<file path="src/rtl/enemy_wave_ctrl_pkg.sv">
// ============================================================================
// enemy_wave_ctrl_pkg : shared game geometry and enemy slot-state encoding
// Revision: 1.0
// ============================================================================
`default_nettype none

package enemy_wave_ctrl_pkg;

  localparam int SCREEN_W = 640;
  localparam int SCREEN_H = 480;
  localparam int SPRITE_W = 50;
  localparam int Y_LIMIT  = 430;
  localparam int COORD_W  = 10;
  localparam int LFSR_W   = 10;

  typedef enum logic [1:0] {
    ST_IDLE    = 2'd0,
    ST_ACTIVE  = 2'd1,
    ST_EXPLODE = 2'd2
  } slot_state_t;

  // Single compare-subtract; input range 0..1023 lands inside 0..span-1 for span >= 512.
  function automatic logic [COORD_W-1:0] spawn_x_reduce(
    input logic [COORD_W-1:0] value,
    input logic [COORD_W-1:0] span
  );
    return (value >= span) ? (value - span) : value;
  endfunction

endpackage

`default_nettype wire

</file>
<file path="src/rtl/enemy_wave_ctrl_lfsr10.sv">
// ============================================================================
// lfsr10 : free-running 10-bit Fibonacci LFSR, polynomial x^10 + x^7 + 1
// Revision: 1.0
// ============================================================================
`default_nettype none

module lfsr10
  import enemy_wave_ctrl_pkg::*;
#(
  parameter logic [LFSR_W-1:0] SEED = 10'h2A5
) (
  input  logic              clk,
  input  logic              rst,
  output logic [LFSR_W-1:0] lfsr_o
);

  logic [LFSR_W-1:0] lfsr_q;
  logic [LFSR_W-1:0] lfsr_d;

  // Taps at bits 10 and 7 (1-based) give the maximal 1023-state sequence.
  assign lfsr_d = {lfsr_q[LFSR_W-2:0], lfsr_q[9] ^ lfsr_q[6]};

  always_ff @(posedge clk) begin
    if (rst) begin
      lfsr_q <= SEED;
    end else begin
      lfsr_q <= lfsr_d;
    end
  end

  assign lfsr_o = lfsr_q;

endmodule

`default_nettype wire

</file>
<file path="src/rtl/enemy_wave_ctrl.sv">
// ============================================================================
// enemy_wave_ctrl : enemy slot pool scheduler (spawn, move, escape, explode)
// Revision: 1.0
// ============================================================================
`default_nettype none

module enemy_wave_ctrl #(
  parameter int          N_SLOTS       = 4,
  parameter int          SCREEN_W      = enemy_wave_ctrl_pkg::SCREEN_W,
  parameter int          SPRITE_W      = enemy_wave_ctrl_pkg::SPRITE_W,
  parameter int          Y_LIMIT       = enemy_wave_ctrl_pkg::Y_LIMIT,
  parameter int          SPAWN_TICKS   = 120,
  parameter int          EXPLODE_TICKS = 16,
  parameter logic [9:0]  LFSR_SEED     = 10'h2A5
) (
  input  logic                       clk,
  input  logic                       rst,
  input  logic                       move_tick,
  input  logic                       enable,
  input  logic                       hit_valid,
  input  logic [$clog2(N_SLOTS)-1:0] hit_slot,
  output logic [N_SLOTS*10-1:0]      enemy_x,
  output logic [N_SLOTS*10-1:0]      enemy_y,
  output logic [N_SLOTS-1:0]         slot_active,
  output logic [N_SLOTS-1:0]         slot_exploding,
  output logic                       kill_pulse,
  output logic                       escape_pulse,
  output logic [15:0]                kill_count
);

  import enemy_wave_ctrl_pkg::*;

  localparam int SLOT_W  = $clog2(N_SLOTS);
  localparam int SPAWN_W = (SPAWN_TICKS > 1) ? $clog2(SPAWN_TICKS) : 1;
  localparam int EXPL_W  = (EXPLODE_TICKS > 1) ? $clog2(EXPLODE_TICKS) : 1;

  localparam logic [COORD_W-1:0] X_SPAN     = COORD_W'(SCREEN_W - SPRITE_W);
  localparam logic [COORD_W-1:0] Y_LAST     = COORD_W'(Y_LIMIT);
  localparam logic [SPAWN_W-1:0] SPAWN_TERM = SPAWN_W'(SPAWN_TICKS - 1);
  localparam logic [EXPL_W-1:0]  EXPL_TERM  = EXPL_W'(EXPLODE_TICKS - 1);

  logic                 tick_en;
  logic [LFSR_W-1:0]    lfsr_val;
  logic [COORD_W-1:0]   spawn_x;
  logic                 hit_ok;
  logic [N_SLOTS-1:0]   idle_vec;
  logic [N_SLOTS-1:0]   spawn_grant;
  logic [N_SLOTS-1:0]   kill_vec;
  logic [N_SLOTS-1:0]   esc_vec;
  logic                 any_idle;
  logic                 spawn_at_term;
  logic                 spawn_fire;

  logic [SPAWN_W-1:0]   spawn_cnt_q;
  logic [SPAWN_W-1:0]   spawn_cnt_d;
  logic [15:0]          kill_count_q;
  logic [15:0]          kill_count_d;
  logic                 kill_pulse_q;
  logic                 escape_pulse_q;

  lfsr10 #(
    .SEED (LFSR_SEED)
  ) u_lfsr (
    .clk    (clk),
    .rst    (rst),
    .lfsr_o (lfsr_val)
  );

  assign tick_en = move_tick && enable;
  assign spawn_x = spawn_x_reduce(lfsr_val, X_SPAN);
  assign hit_ok  = hit_valid && ({1'b0, hit_slot} < (SLOT_W + 1)'(N_SLOTS));

  // Lowest-index free slot wins; evaluated on pre-edge state so an escaping slot is never eligible.
  always_comb begin
    logic taken;
    spawn_grant = '0;
    taken       = 1'b0;
    for (int i = 0; i < N_SLOTS; i++) begin
      if (idle_vec[i] && !taken) begin
        spawn_grant[i] = 1'b1;
        taken          = 1'b1;
      end
    end
  end

  assign any_idle      = |idle_vec;
  assign spawn_at_term = (spawn_cnt_q == SPAWN_TERM);
  assign spawn_fire    = tick_en && spawn_at_term && any_idle;

  always_comb begin
    spawn_cnt_d = spawn_cnt_q;
    if (tick_en) begin
      if (spawn_at_term) begin
        if (any_idle) begin
          spawn_cnt_d = '0;
        end
      end else begin
        spawn_cnt_d = spawn_cnt_q + SPAWN_W'(1);
      end
    end
  end

  generate
    for (genvar i = 0; i < N_SLOTS; i++) begin : g_slot
      slot_state_t          state_q;
      slot_state_t          state_d;
      logic [COORD_W-1:0]   x_q;
      logic [COORD_W-1:0]   x_d;
      logic [COORD_W-1:0]   y_q;
      logic [COORD_W-1:0]   y_d;
      logic [EXPL_W-1:0]    ecnt_q;
      logic [EXPL_W-1:0]    ecnt_d;
      logic                 hit_me;
      logic                 kill_s;
      logic                 esc_s;

      assign hit_me = hit_ok && (hit_slot == SLOT_W'(i));

      always_comb begin
        state_d = state_q;
        x_d     = x_q;
        y_d     = y_q;
        ecnt_d  = ecnt_q;
        kill_s  = 1'b0;
        esc_s   = 1'b0;
        case (state_q)
          ST_IDLE: begin
            if (spawn_fire && spawn_grant[i]) begin
              state_d = ST_ACTIVE;
              x_d     = spawn_x;
              y_d     = '0;
              ecnt_d  = '0;
            end
          end
          ST_ACTIVE: begin
            // A hit takes priority over an escape on the same tick.
            if (hit_me) begin
              state_d = ST_EXPLODE;
              ecnt_d  = '0;
              kill_s  = 1'b1;
            end else if (tick_en) begin
              if (y_q == Y_LAST) begin
                state_d = ST_IDLE;
                esc_s   = 1'b1;
              end else begin
                y_d = y_q + COORD_W'(1);
              end
            end
          end
          ST_EXPLODE: begin
            if (tick_en) begin
              if (ecnt_q == EXPL_TERM) begin
                state_d = ST_IDLE;
                ecnt_d  = '0;
              end else begin
                ecnt_d = ecnt_q + EXPL_W'(1);
              end
            end
          end
          default: begin
            state_d = ST_IDLE;
          end
        endcase
      end

      always_ff @(posedge clk) begin
        if (rst) begin
          state_q <= ST_IDLE;
          x_q     <= '0;
          y_q     <= '0;
          ecnt_q  <= '0;
        end else begin
          state_q <= state_d;
          x_q     <= x_d;
          y_q     <= y_d;
          ecnt_q  <= ecnt_d;
        end
      end

      assign idle_vec[i]              = (state_q == ST_IDLE);
      assign slot_active[i]           = (state_q == ST_ACTIVE);
      assign slot_exploding[i]        = (state_q == ST_EXPLODE);
      assign enemy_x[10*i +: COORD_W] = x_q;
      assign enemy_y[10*i +: COORD_W] = y_q;
      assign kill_vec[i]              = kill_s;
      assign esc_vec[i]               = esc_s;
    end
  endgenerate

  // At most one slot can be hit per cycle, so the count steps by at most one.
  assign kill_count_d = (|kill_vec && (kill_count_q != 16'hFFFF)) ?
                        (kill_count_q + 16'd1) : kill_count_q;

  always_ff @(posedge clk) begin
    if (rst) begin
      spawn_cnt_q    <= '0;
      kill_count_q   <= '0;
      kill_pulse_q   <= 1'b0;
      escape_pulse_q <= 1'b0;
    end else begin
      spawn_cnt_q    <= spawn_cnt_d;
      kill_count_q   <= kill_count_d;
      kill_pulse_q   <= |kill_vec;
      escape_pulse_q <= |esc_vec;
    end
  end

  assign kill_pulse   = kill_pulse_q;
  assign escape_pulse = escape_pulse_q;
  assign kill_count   = kill_count_q;

endmodule

`default_nettype wire

</file>
<file path="config.mk">
export PLATFORM = asap7
export DESIGN_NAME = enemy_wave_ctrl
export DESIGN_NICKNAME = d
export VERILOG_FILES = /design/src/rtl/enemy_wave_ctrl_pkg.sv /design/src/rtl/enemy_wave_ctrl_lfsr10.sv /design/src/rtl/enemy_wave_ctrl.sv
export SDC_FILE = /design/constraint.sdc
export NUM_CORES = 1
export LEC_CHECK = 0
export BUFFER_PORTS_ARGS = -buffer_cell BUFx2_ASAP7_75t_R
export CORE_ASPECT_RATIO = 2
export CORE_MARGIN = 1.5
export CORE_UTILIZATION = 43
export CORNER = TC
export CTS_CLUSTER_SIZE = 24
export DETAILED_ROUTE_END_ITERATION = 10
export GPL_TIMING_DRIVEN = 0
export PLACE_DENSITY_LB_ADDON = 0.25
export SETUP_SLACK_MARGIN = 30.0
export SLEW_MARGIN = 20
export SYNTH_ARGS = -nofsm -noshare
export SYNTH_HDL_FRONTEND = slang
export SYNTH_SLANG_ARGS = --single-unit
</file>
<file path="constraint.sdc">
# times in ps, capacitances in fF
create_clock -name clk -period 300 [get_ports clk]
set_input_delay 15 -clock clk [delete_from_list [all_inputs] [get_ports clk]]
set_output_delay 15 -clock clk [all_outputs]
set_load 1 [all_outputs]
</file>
==> summary.log, run 1 <==
[sta] Tcrit/Tclk final 103.8%
[run] Max-Cap Viols 0
[clock_tree] insertion delay of the later-clocked pin in the worst-skew pair 82 ps
[setup_path] critical path type reg -> reg
[layout] Post-Layout Cell Count 1289
[sta] minimum clock period 311.5 ps
[sta] unrepaired setup endpoints after global routing yes
[setup_path] cell-by-cell trace of the critical path BUFx3 -> NOR3x2 -> AND4x1 -> AND4x1 -> BUFx6f -> OA21x2 -> BUFx6f -> AND5x2 -> OA31x2
[floorplanning] die boundary height 25.33 microns
[layout] Area Growth Syn to Fin 32.11%
[sta] Slew @ Worst Pin 80.20 ps
[setup_path] biggest cell delay along the critical path 59 ps
[floorplanning] number of top-level pins 113
[setup_path] Crit. End Element flop
[pwr] switching power 0.3166 mW
[drt] number of iterations in the first detailed-routing pass 4
[min_path] path category of the worst min-delay check in -> reg
[drt] total vias in the final route 8734
[place] estimated wirelength of the detail-placed design 1990 microns
[pwr] fraction of power consumed by the clock network 54.1%
[drt] sum of M4 wire segment lengths after detailed routing 216 microns
[clock_tree] clock tree from TritonCTS done
[sta] maximum achievable frequency 3.211 GHz
[layout] fraction of final layout cells sized beyond drive strength 1 41.96%
[sta] Pins Over Slew Limit 0
[sta] tightest slew margin relative to the limit 74.94%
[drt] residual DRC count 0
[grt] overflow left after global routing 0
[sta] aggregate negative setup slack -64.07 ps
[layout] diode count 0
[pwr] internal power component 1.089 mW
[drt] total length of routed wires 2797 microns
[outcome] violated checks setup timing
[sta] Fin. Hold Viols 0
[drt] M3 Wirelength 1556 microns
[synth] post-synth net total 889
[drt] Routed wire per std cell 2.170 microns
[place] quantity of I/O buffers inserted on ports 109
[clock_tree] root cell of the clock tree BUFx8
[synth] FF+latch count, synth 139
[clock_tree] clock slew at the register clock pins of the worst setup and hold paths 13 ps
[synth] Post-Synthesis Cell Area 107.2 sq um
[synth] Ys Warns 1
[clock_tree] total clock buffers created by CTS 17
[setup_path] Crit Path Max Fanout 3
[floorplanning] number of rows created at floorplan 82
[outcome] outcome finished with violations
[sta] hold slack 4.151 ps
[grt] first-pass GRT wire length 4259 microns
[pwr] Seq pwr share 39.9%
[setup_path] standard cell with the maximum stage delay on the critical path DFFHQNx1
[drt] 1st-iter DRT viols 119
[floorplanning] Die Width 14.17 microns
[setup_path] Critical Path RT 366 ps
[setup_path] endpoint arrival time on the critical path 377 ps
[floorplanning] Initial Utilization 43.54%
[clock_tree] number of H-tree levels 4
[sta] worst setup skew after layout 9.230 ps
[pwr] worst supply voltage drop on vdd 0.007334 V
[layout] fill count 1379
[sta] Final setup violation count 14
[grt] maximum number of pins on one net before global-route repair 17
[clock_tree] sinks on the clock net 139
[pwr] static leakage 162.4 nW
[sta] post-route worst setup slack -11.47 ps
[clock_tree] maximum number of buffers from clock root to sink 2
[place] final estimated routing congestion in global placement 0.5475
[pwr] pwr/cell area 9927 nW/um^2
[layout] number of nets in the layout 1121
[floorplanning] Core Box Area 246.3 sq um
[synth] sequential fraction of the synthesis area 37.80%
[drt] wire length on M2 957 microns
[setup_path] CP Launch Type flop
[floorplanning] DIE AREA 358.8 sq um
[pwr] Net Sw Frac 22.52%
[place] placed cells 1155
[synth] per-instance average area after synthesis 0.1216 sq um
[grt] number of global-route vias before repair 8154
[synth] number of unique standard cell types used by synthesis 40
[grt] global-route usage over all layers 9.531%
[pwr] Combinational Power Share 6.0%
[synth] Post-Syn Instances 882
[drt] via/cell ratio 6.776
[drt] Routed Antenna Nets 0
==> placed cells by master, fill, tap and decap left out, drive strengths merged, types with 2 or more instances in the layout <==
cell,n
NOR2,46
NOR3,2
AND5,7
NAND3,3
OR4,30
AO21,48
OAI21,34
DFFHQN,139
AO32,9
NAND2,61
BUF,282
AO33,3
AOI211,2
OR2,17
AND3,37
OR3,69
OR5,18
XNOR2,10
OA22,7
AO31,2
INV,148
OA21,29
OA211,40
AND4,12
AOI21,25
AND2,38
==> per-layer routing <==
layer	track usage (%)	part of all wire (%)
M7	0	0
M6	0	0
M5	2.371	2.4
M4	3.092	7.7
M3	21.90	56
M2	18.41	34
==> logic make-up after synthesis <==
group / count (synthesis) / synth area share (%)
buffers and inverters: 188 / 9.260
AO/OA/AOI/OAI: 205 / 21.65
AND/OR/NAND/NOR: 339 / 29.63
flip-flops: 139 / 37.80
XOR/XNOR: 11 / 1.659
==> path summary, 6_finish.rpt <==
check / from / end / slack (ps) / cells after the start
setup / recovery: spawn_cnt_q[5] / g_slot[2].y_q[2] / -11 / 9
hold / removal: hit_slot[1] / g_slot[3].state_q[1] / 4 / 4
setup reg to reg: spawn_cnt_q[5] / g_slot[2].y_q[2] / -11 / 9
hold reg to reg: g_slot[3].y_q[9] / g_slot[3].y_q[9] / 55 / 1
==> cells in the mapped netlist <==
| library cell | instances | area [sq um] |
|---|---|---|
| AND2x2 | 34 | 2.974 |
| AND2x4 | 3 | 0.4374 |
| AND3x1 | 37 | 3.237 |
| AND4x1 | 12 | 1.225 |
| AND5x1 | 6 | 0.6998 |
| AND5x2 | 1 | 0.2916 |
| AO211x2 | 1 | 0.2333 |
| AO21x1 | 48 | 4.199 |
| AO31x2 | 2 | 0.4666 |
| AO32x1 | 9 | 1.050 |
| AO33x2 | 3 | 0.4374 |
| AOI211x1 | 2 | 0.3499 |
| AOI21x1 | 25 | 2.916 |
| AOI221x1 | 1 | 0.2041 |
| AOI22x1 | 1 | 0.1458 |
| BUFx2 | 37 | 2.697 |
| BUFx3 | 7 | 0.6124 |
| BUFx6f | 3 | 0.4374 |
| DFFHQNx1 | 139 | 40.53 |
| INVx1 | 140 | 6.124 |
| INVx2 | 1 | 0.05832 |
| NAND2x1 | 60 | 5.249 |
| NAND2x2 | 1 | 0.1458 |
| NAND3x1 | 3 | 0.4811 |
| NOR2x1 | 46 | 4.024 |
| NOR3x1 | 2 | 0.3208 |
| OA211x2 | 40 | 4.666 |
| OA21x2 | 29 | 2.960 |
| OA221x2 | 1 | 0.2333 |
| OA22x2 | 7 | 1.021 |
| OA31x2 | 1 | 0.2187 |
| OAI21x1 | 34 | 3.966 |
| OAI22x1 | 1 | 0.1458 |
| OR2x2 | 17 | 1.487 |
| OR3x1 | 69 | 6.036 |
| OR4x1 | 30 | 3.062 |
| OR5x1 | 18 | 2.100 |
| XNOR2x1 | 1 | 0.1750 |
| XNOR2x2 | 9 | 1.443 |
| XOR2x2 | 1 | 0.1604 |
==> state kept, by name, summed over array words and instances (netlist names) <==
register and count:
g_slot.x_q 40, g_slot.y_q 40, g_slot.ecnt_q 16, kill_count 16, u_lfsr.lfsr_o 10, g_slot.state_q 8
spawn_cnt_q 7, escape_pulse 1, kill_pulse 1
==> layout make-up <==
class / instances / area [sq um] / area share, %
Multi-Input combinational cell: 556 / 58.66 / 41.41
Buffer: 47 / 4.826 / 3.407
Clock buffer: 23 / 6.882 / 4.858
Clock inverter: 7 / 0.5978 / 0.4220
Inverter: 141 / 6.313 / 4.457
Timing Repair Buffer: 212 / 19.01 / 13.42
Tap cell: 164 / 4.782 / 3.376
Sequential cell: 139 / 40.58 / 28.65
==> repair_timing <==
action                                  CTS  global route
hold buffers                              3             0
endpoints found under the setup margin  107           121
gates cloned                              5             0
setup buffers                            74            22
resized for setup                        55            26
hold endpoints to repair                  3             0
pin swaps                                77            59
==> power by group through the flow <==
stage	Sequential (mW)	Clock [mW]	Combinational, mW
after floorplan	0.577	0	0.0576
after global placement	0.578	0	0.0718
after detailed placement	0.578	0	0.0721
after CTS	0.561	0.765	0.0818
after global routing	0.561	0.786	0.0870
final	0.561	0.761	0.0840
==> worst max-delay path: cells and delay by family, from the launching register on <==
family,cells,cell delay (ps)
compound gates,2,49
simple gates,4,120
flops,1,59
buf+inv,3,67
==> stage by stage <==
stage               worst slack (ps)  instance area, sq um  power, mW  utilization [%]
floorplan                     -9.643                 108.5     0.6346                -
global placement              -32.17                 121.3     0.6495            49.24
detailed placement            -30.50                 121.3     0.6499            49.24
CTS                           -13.78                 138.3      1.409            56.17
global route                  -17.04                 141.6      1.433            57.51
finish                        -11.47                 141.6      1.406            57.51
Note: power is estimated with default switching activity, not from simulation.
==> run 2: changes to the inputs <==
--- a/config.mk
+++ b/config.mk
@@ -15,6 +15,7 @@
 export GPL_TIMING_DRIVEN = 0
 export PLACE_DENSITY_LB_ADDON = 0.25
 export SETUP_SLACK_MARGIN = 30.0
+export SKIP_CTS_REPAIR_TIMING = 1
 export SLEW_MARGIN = 20
 export SYNTH_ARGS = -nofsm -noshare
 export SYNTH_HDL_FRONTEND = slang
==> run 2 against run 1 <==
The flow still finishes with violations (setup timing); largest cell class unchanged; clock-buffer cell count unchanged; hold slack got worse by 2.1 ps; register-to-register slack worse by 20 ps; via count decreased by 0.88%; fmax fell by 6.0%; clock skew up 1.8 ps; sequential share of layout area is 0.44 points higher; critical path type unchanged.
==> summary.log, run 2 (synthesized netlist as in run 1, its figures left out) <==
[outcome] outcome finished with violations
[outcome] violated checks setup timing
[layout] area used by multi-input combinational logic 58.16 sq um [-0.85%]
[sta] Fin. Hold Viols 0 [unchanged]
[place] final estimated routing congestion in global placement 0.5475 [unchanged]
[clock_tree] insertion delay of the later-clocked pin in the worst-skew pair 83 ps [about the same]
[drt] via/cell ratio 6.758 [-0.26%]
[place] estimated wirelength of the detail-placed design 1990 microns [unchanged]
[sta] hold slack 2.075 ps [-2.076 ps]
[pwr] pwr/cell area 10060 nW/um^2 [+1.3%]
[setup_path] endpoint arrival time on the critical path 395 ps [+18 ps]
[pwr] Power, Total 1.405 mW [about the same]
[grt] overflow left after global routing 0 [unchanged]
[clock_tree] clock tree from TritonCTS done
[min_path] path category of the worst min-delay check in -> reg
[layout] final core utilization 56.72% [-0.79 points]
[run] Max-Cap Viols 0 [unchanged]
[floorplanning] Core Box Area 246.3 sq um [unchanged]
[setup_path] Crit Path Max Fanout 9 [+6]
[drt] Routed wire per std cell 2.133 microns [-1.7%]
[drt] residual DRC count 0 [unchanged]
[pwr] worst supply voltage drop on vdd 0.007410 V [+1.0%]
[clock_tree] sinks on the clock net 139 [unchanged]
[floorplanning] Die Width 14.17 microns [unchanged]
[pwr] Seq pwr share 40.0% [about the same]
[place] pre-CTS setup slack -30.50 ps [unchanged]
[drt] 1st-iter DRT viols 138 [+16%]
[setup_path] minimum setup slack among reg-to-reg paths -31 ps [-20 ps]
[floorplanning] die boundary height 25.33 microns [unchanged]
[pwr] internal power component 1.090 mW [about the same]
[sta] Tcrit/Tclk final 110.5% [+6.6 points]
[layout] Area Growth Syn to Fin 30.28%
[setup_path] cell-by-cell trace of the critical path OR3x1 -> OR5x1 -> OR5x1 -> AOI21x1 -> BUFx6f -> AO21x1 -> AO32x1
[layout] most common cell after layout, fill and taps aside BUFx2
[drt] number of iterations in the first detailed-routing pass 4 [unchanged]
[grt] number of global-route vias before repair 7657 [-6.1%]
[sta] maximum achievable frequency 3.018 GHz [-6.0%]
[setup_path] Critical Path RT 363 ps [-2 ps]
[min_path] Worst Hold Depth 4 [unchanged]
[pwr] Net Sw Frac 22.42% [-0.094 points]
[sta] post-route worst setup slack -31.37 ps [-19.90 ps]
[floorplanning] Initial Utilization 43.54% [unchanged]
[clock_tree] clock slew at the register clock pins of the worst setup and hold paths 12 ps [about the same]
[layout] area of all placed cells without fillers 139.7 sq um [-1.4%]
[setup_path] critical path's most frequent cell OR5x1
[layout] fraction of final layout cells sized beyond drive strength 1 41.63% [-0.33 points]
[drt] total length of routed wires 2732 microns [-2.3%]
[pwr] static leakage 157.1 nW [-3.3%]
[floorplanning] number of rows created at floorplan 82 [unchanged]
[clock_tree] total clock buffers created by CTS 17 [unchanged]
[setup_path] Crit. End Element flop
[sta] minimum clock period 331.4 ps [+19.90 ps]
[setup_path] standard cell with the maximum stage delay on the critical path DFFHQNx1
[drt] total vias in the final route 8657 [-0.88%]
[sta] tightest slew margin relative to the limit 75.53% [+0.59 points]
[sta] Pins Over Slew Limit 0 [unchanged]
[sta] Final setup violation count 41 [+27]
[sta] unrepaired setup endpoints after global routing yes
[clock_tree] maximum number of buffers from clock root to sink 2 [unchanged]
[layout] highest-count cells in the layout ignoring fill and taps 141 x BUFx2, 135 x INVx1, 132 x DFFHQNx1
[setup_path] biggest cell delay along the critical path 67 ps [+9 ps]
[pwr] switching power 0.3151 mW [-0.49%]
[place] dpl cell area 121.3 sq um [unchanged]
[layout] Largest regs g_slot.x_q x40, g_slot.y_q x40
[pwr] Combinational Power Share 6.0% [about the same]
[setup_path] R2R depth 7 [-2]
[setup_path] critical path type reg -> reg
[clock_tree] number of H-tree levels 4 [unchanged]
[layout] fill count 1382 [+0.22%]
[grt] maximum number of pins on one net before global-route repair 17 [unchanged]
[place] quantity of I/O buffers inserted on ports 109 [unchanged]
[setup_path] CP Launch Type flop
[drt] Routed Antenna Nets 0 [unchanged]
[layout] number of nets in the layout 1113 [-0.71%]
[floorplanning] number of top-level pins 113 [unchanged]
[pwr] fraction of power consumed by the clock network 54.0% [about the same]
[layout] diode count 0 [unchanged]
[sta] worst setup skew after layout 11.01 ps [+1.780 ps]
[grt] global-route usage over all layers 8.964% [-0.57 points]
[layout] FF+latch area 40.63 sq um [+0.14%]
[floorplanning] DIE AREA 358.8 sq um [unchanged]
[clock_tree] root cell of the clock tree BUFx8
[sta] Slew @ Worst Pin 78.30 ps [-1.895 ps]
[grt] first-pass GRT wire length 4021 microns [-5.6%]
==> run 2: cell count changes in the layout (fill, tap and decap cells not counted), sizes merged <==
cell,before,now
AND2,38,37
BUF,282,275
==> run 2: cell type report <==
class	instances	share of cell area, %
clock buffer	23	4.926
tap	164	3.423
sequential	139	29.09
buffer	47	3.392
timing repair buffer	205	12.61
multi-input combinational	555	41.63
clock inverter	7	0.4279
inverter	141	4.498
==> run 2: metal layers <==
metal	routed length (microns)	vias up	track usage, %	share of wire [%]
M1	-	3474	-	-
M2	962	4686	18.01	35
M3	1502	433	20.04	55
M4	213	64	2.991	7.8
M5	54	0	2.160	2.0
M6	0	0	0	0
M7	0	-	0	0
==> run 2: critical path: cells and delay by family (launching register included) <==
kind,cells,cell delay (ps)
AOI/OAI and AO/OA,3,62
buffers and inverters,1,23
DFF,1,67
and+or+nand+nor,3,157
==> run 2: worst paths after layout <==
check,endpoint,startpoint
hold reg to reg,g_slot[2].y_q[6],g_slot[2].y_q[6]
setup reg to reg,g_slot[3].y_q[2],spawn_cnt_q[4]
setup / recovery,g_slot[3].y_q[2],spawn_cnt_q[4]
hold / removal,g_slot[1].state_q[1],hit_slot[1]
==> run 2: power by group through the flow <==
stage | clock network [mW] | registers, mW | logic [mW]
after CTS | 0.765 | 0.563 | 0.0722
final | 0.759 | 0.562 | 0.0837
after global routing | 0.786 | 0.561 | 0.0870
after floorplan | 0 | 0.577 | 0.0576
after global placement | 0 | 0.578 | 0.0718
after detailed placement | 0 | 0.578 | 0.0721
==> run 2: stage by stage <==
stage          setup TNS [ps]  instances
3_5_place_dp           -496.6       1155
6_report               -542.7       1281
2_1_floorplan          -40.14        882
3_3_place_gp           -530.7       1155
5_1_grt                -846.6       1281
4_1_cts                -614.1       1185
==> run 3: changes to the inputs <==
--- a/config.mk
+++ b/config.mk
@@ -6,7 +6,7 @@
 export NUM_CORES = 1
 export LEC_CHECK = 0
 export BUFFER_PORTS_ARGS = -buffer_cell BUFx2_ASAP7_75t_R
-export CORE_ASPECT_RATIO = 2
+export CORE_ASPECT_RATIO = 0.5
 export CORE_MARGIN = 1.5
 export CORE_UTILIZATION = 43
 export CORNER = TC
==> run 3 against run 2 <==
The flow still finishes with violations (setup timing); critical path type unchanged; wire length shrank 0.33%; non-clock buffer count shrank 17; sequential share of layout area grew 0.93 points; highest routed layer unchanged.
==> summary.log, run 3 (synthesized netlist as in run 1, its figures left out) <==
[outcome] outcome finished with violations
[outcome] violated checks setup timing
[floorplanning] Core Box Area 240.9 sq um [-2.2%]
[grt] overflow left after global routing 0 [unchanged]
[drt] via/cell ratio 7.580 [+12%]
[floorplanning] Initial Utilization 44.52% [+0.98 points]
[drt] sum of M4 wire segment lengths after detailed routing 268 microns [+26%]
[place] placed cells 1071 [-7.3%]
[sta] unrepaired setup endpoints after global routing yes
[setup_path] critical register-to-register path startpoint kill_count[0]
[clock_tree] sinks on the clock net 139 [unchanged]
[floorplanning] DIE AREA 358.8 sq um [about the same]
[pwr] static leakage 152.0 nW [-3.2%]
[setup_path] critical path type reg -> reg
[layout] fraction of final layout cells sized beyond drive strength 1 40.09% [-1.5 points]
[layout] Largest regs g_slot.x_q x40, g_slot.y_q x40
[clock_tree] root cell of the clock tree BUFx8
[pwr] worst supply voltage drop on vdd 0.005953 V [-20%]
[setup_path] R2R depth 7 [unchanged]
[pwr] pwr/cell area 10590 nW/um^2 [+5.3%]
[drt] residual DRC count 0 [unchanged]
[floorplanning] number of top-level pins 113 [unchanged]
[layout] area of all placed cells without fillers 135.3 sq um [-3.2%]
[sta] hold slack 4.478 ps [+2.404 ps]
[drt] Routed wire per std cell 2.308 microns [+8.2%]
[grt] global-route usage over all layers 8.784% [-0.18 points]
[drt] number of iterations in the first detailed-routing pass 4 [unchanged]
[layout] most common cell after layout, fill and taps aside BUFx2
[layout] Post-Layout Cell Count 1180 [-7.9%]
[drt] 1st-iter DRT viols 158 [+14%]
[sta] tightest slew margin relative to the limit 75.68% [+0.15 points]
[setup_path] CP Launch Type flop
[sta] Final setup violation count 46 [+12%]
[place] quantity of I/O buffers inserted on ports 109 [unchanged]
[sta] Pins Over Slew Limit 0 [unchanged]
[clock_tree] number of H-tree levels 4 [unchanged]
[floorplanning] die boundary height 14.17 microns [-44%]
[layout] number of nets in the layout 1096 [-1.5%]
[run] Max-Cap Viols 0 [unchanged]
[setup_path] Critical Path RT 364 ps [about the same]
[clock_tree] insertion delay of the later-clocked pin in the worst-skew pair 80 ps [-4 ps]
[setup_path] end point of the critical path kill_count[10]
[drt] Routed Antenna Nets 0 [unchanged]
[drt] M3 Wirelength 1230 microns [-18%]
[layout] highest-count cells in the layout ignoring fill and taps 141 x BUFx2, 134 x DFFHQNx1, 133 x INVx1
[pwr] Power, Total 1.433 mW [+2.0%]
[min_path] path category of the worst min-delay check in -> reg
[min_path] startpoint of the most critical hold path hit_slot[1]
[floorplanning] Die Width 25.33 microns [+79%]
[place] dpl cell area 118.8 sq um [-2.0%]
[sta] aggregate negative setup slack -486.4 ps [+56.27 ps]
[sta] Fin. Hold Viols 0 [unchanged]
[layout] diode count 0 [unchanged]
[clock_tree] maximum number of buffers from clock root to sink 2 [unchanged]
[drt] total vias in the final route 8944 [+3.3%]
[layout] Area Growth Syn to Fin 26.16%
[layout] final core utilization 56.16% [-0.56 points]
[grt] maximum number of pins on one net before global-route repair 17 [unchanged]
[setup_path] startpoint of the worst setup timing path kill_count[0]
[place] estimated wirelength of the detail-placed design 1948 microns [-2.1%]
[setup_path] minimum setup slack among reg-to-reg paths -22 ps [+10 ps]
[sta] minimum clock period 321.6 ps [-9.762 ps]
[setup_path] endpoint of the worst-slack reg-to-reg timing path kill_count[10]
[place] final estimated routing congestion in global placement 0.5915 [+8.0%]
[clock_tree] clock slew at the register clock pins of the worst setup and hold paths 13 ps [about the same]
[sta] maximum achievable frequency 3.109 GHz [+3.0%]
[sta] Slew @ Worst Pin 77.83 ps [-0.4786 ps]
[drt] total length of routed wires 2723 microns [-0.33%]
[clock_tree] total clock buffers created by CTS 17 [unchanged]
[clock_tree] clock tree from TritonCTS done
[setup_path] endpoint arrival time on the critical path 386 ps [-9 ps]
[floorplanning] number of rows created at floorplan 40 [-51%]
[sta] post-route worst setup slack -21.61 ps [+9.762 ps]
[setup_path] Crit. End Element flop
[grt] first-pass GRT wire length 3978 microns [-1.1%]
[grt] number of global-route vias before repair 7558 [-1.3%]
[place] pre-CTS setup slack -31.75 ps [-1.250 ps]
[sta] worst setup skew after layout 6.268 ps [-4.742 ps]
[setup_path] Crit Path Max Fanout 8 [-1]
[drt] wire length on M2 1138 microns [+18%]
[sta] Tcrit/Tclk final 107.2% [-3.3 points]
[run 3: worst min path at each step]
stage	end	slack, ps	cells after the start
2_1_floorplan	g_slot[0].ecnt_q[2]	45	3
3_5_place_dp	g_slot[2].y_q[8]	54	1
6_report	g_slot[1].state_q[1]	4	4
3_3_place_gp	g_slot[3].y_q[9]	54	1
4_1_cts	g_slot[3].state_q[1]	-8	4
5_1_grt	g_slot[1].state_q[1]	2	4
[run 3: metal layers]
metal	track usage, %	share of wire (%)
M2	21.37	42
M3	16.19	45
M4	2.820	9.8
M5	2.521	3.2
M6	0	0
M7	0	0
[run 3: critical path: stages, from the launching register on]
cell      delay, ps
DFFHQNx2         72
OR5x1            55
OR4x2            62
NOR2x1           23
BUFx6f           23
OR3x1            24
XNOR2x1          24
AND2x2           21
[run 3: power by group]
part           total, mW  leakage (nW)  internal (mW)  switching [mW]
clock              0.788          12.1          0.527           0.261
combinational     0.0822           109         0.0325          0.0496
sequential         0.562          30.7          0.558         0.00439
[run 3: final cells by class]
cell class / count / area, sq um
flip-flops and latches: 139 / 40.61
well taps: 80 / 2.333
repair buffers: 188 / 15.62
plain buffers: 47 / 4.797
fillers: 1265 / 105.6
inverters: 141 / 6.328
clock inverters: 5 / 0.4666
clock buffers: 25 / 7.334
multi-input cells: 555 / 57.80
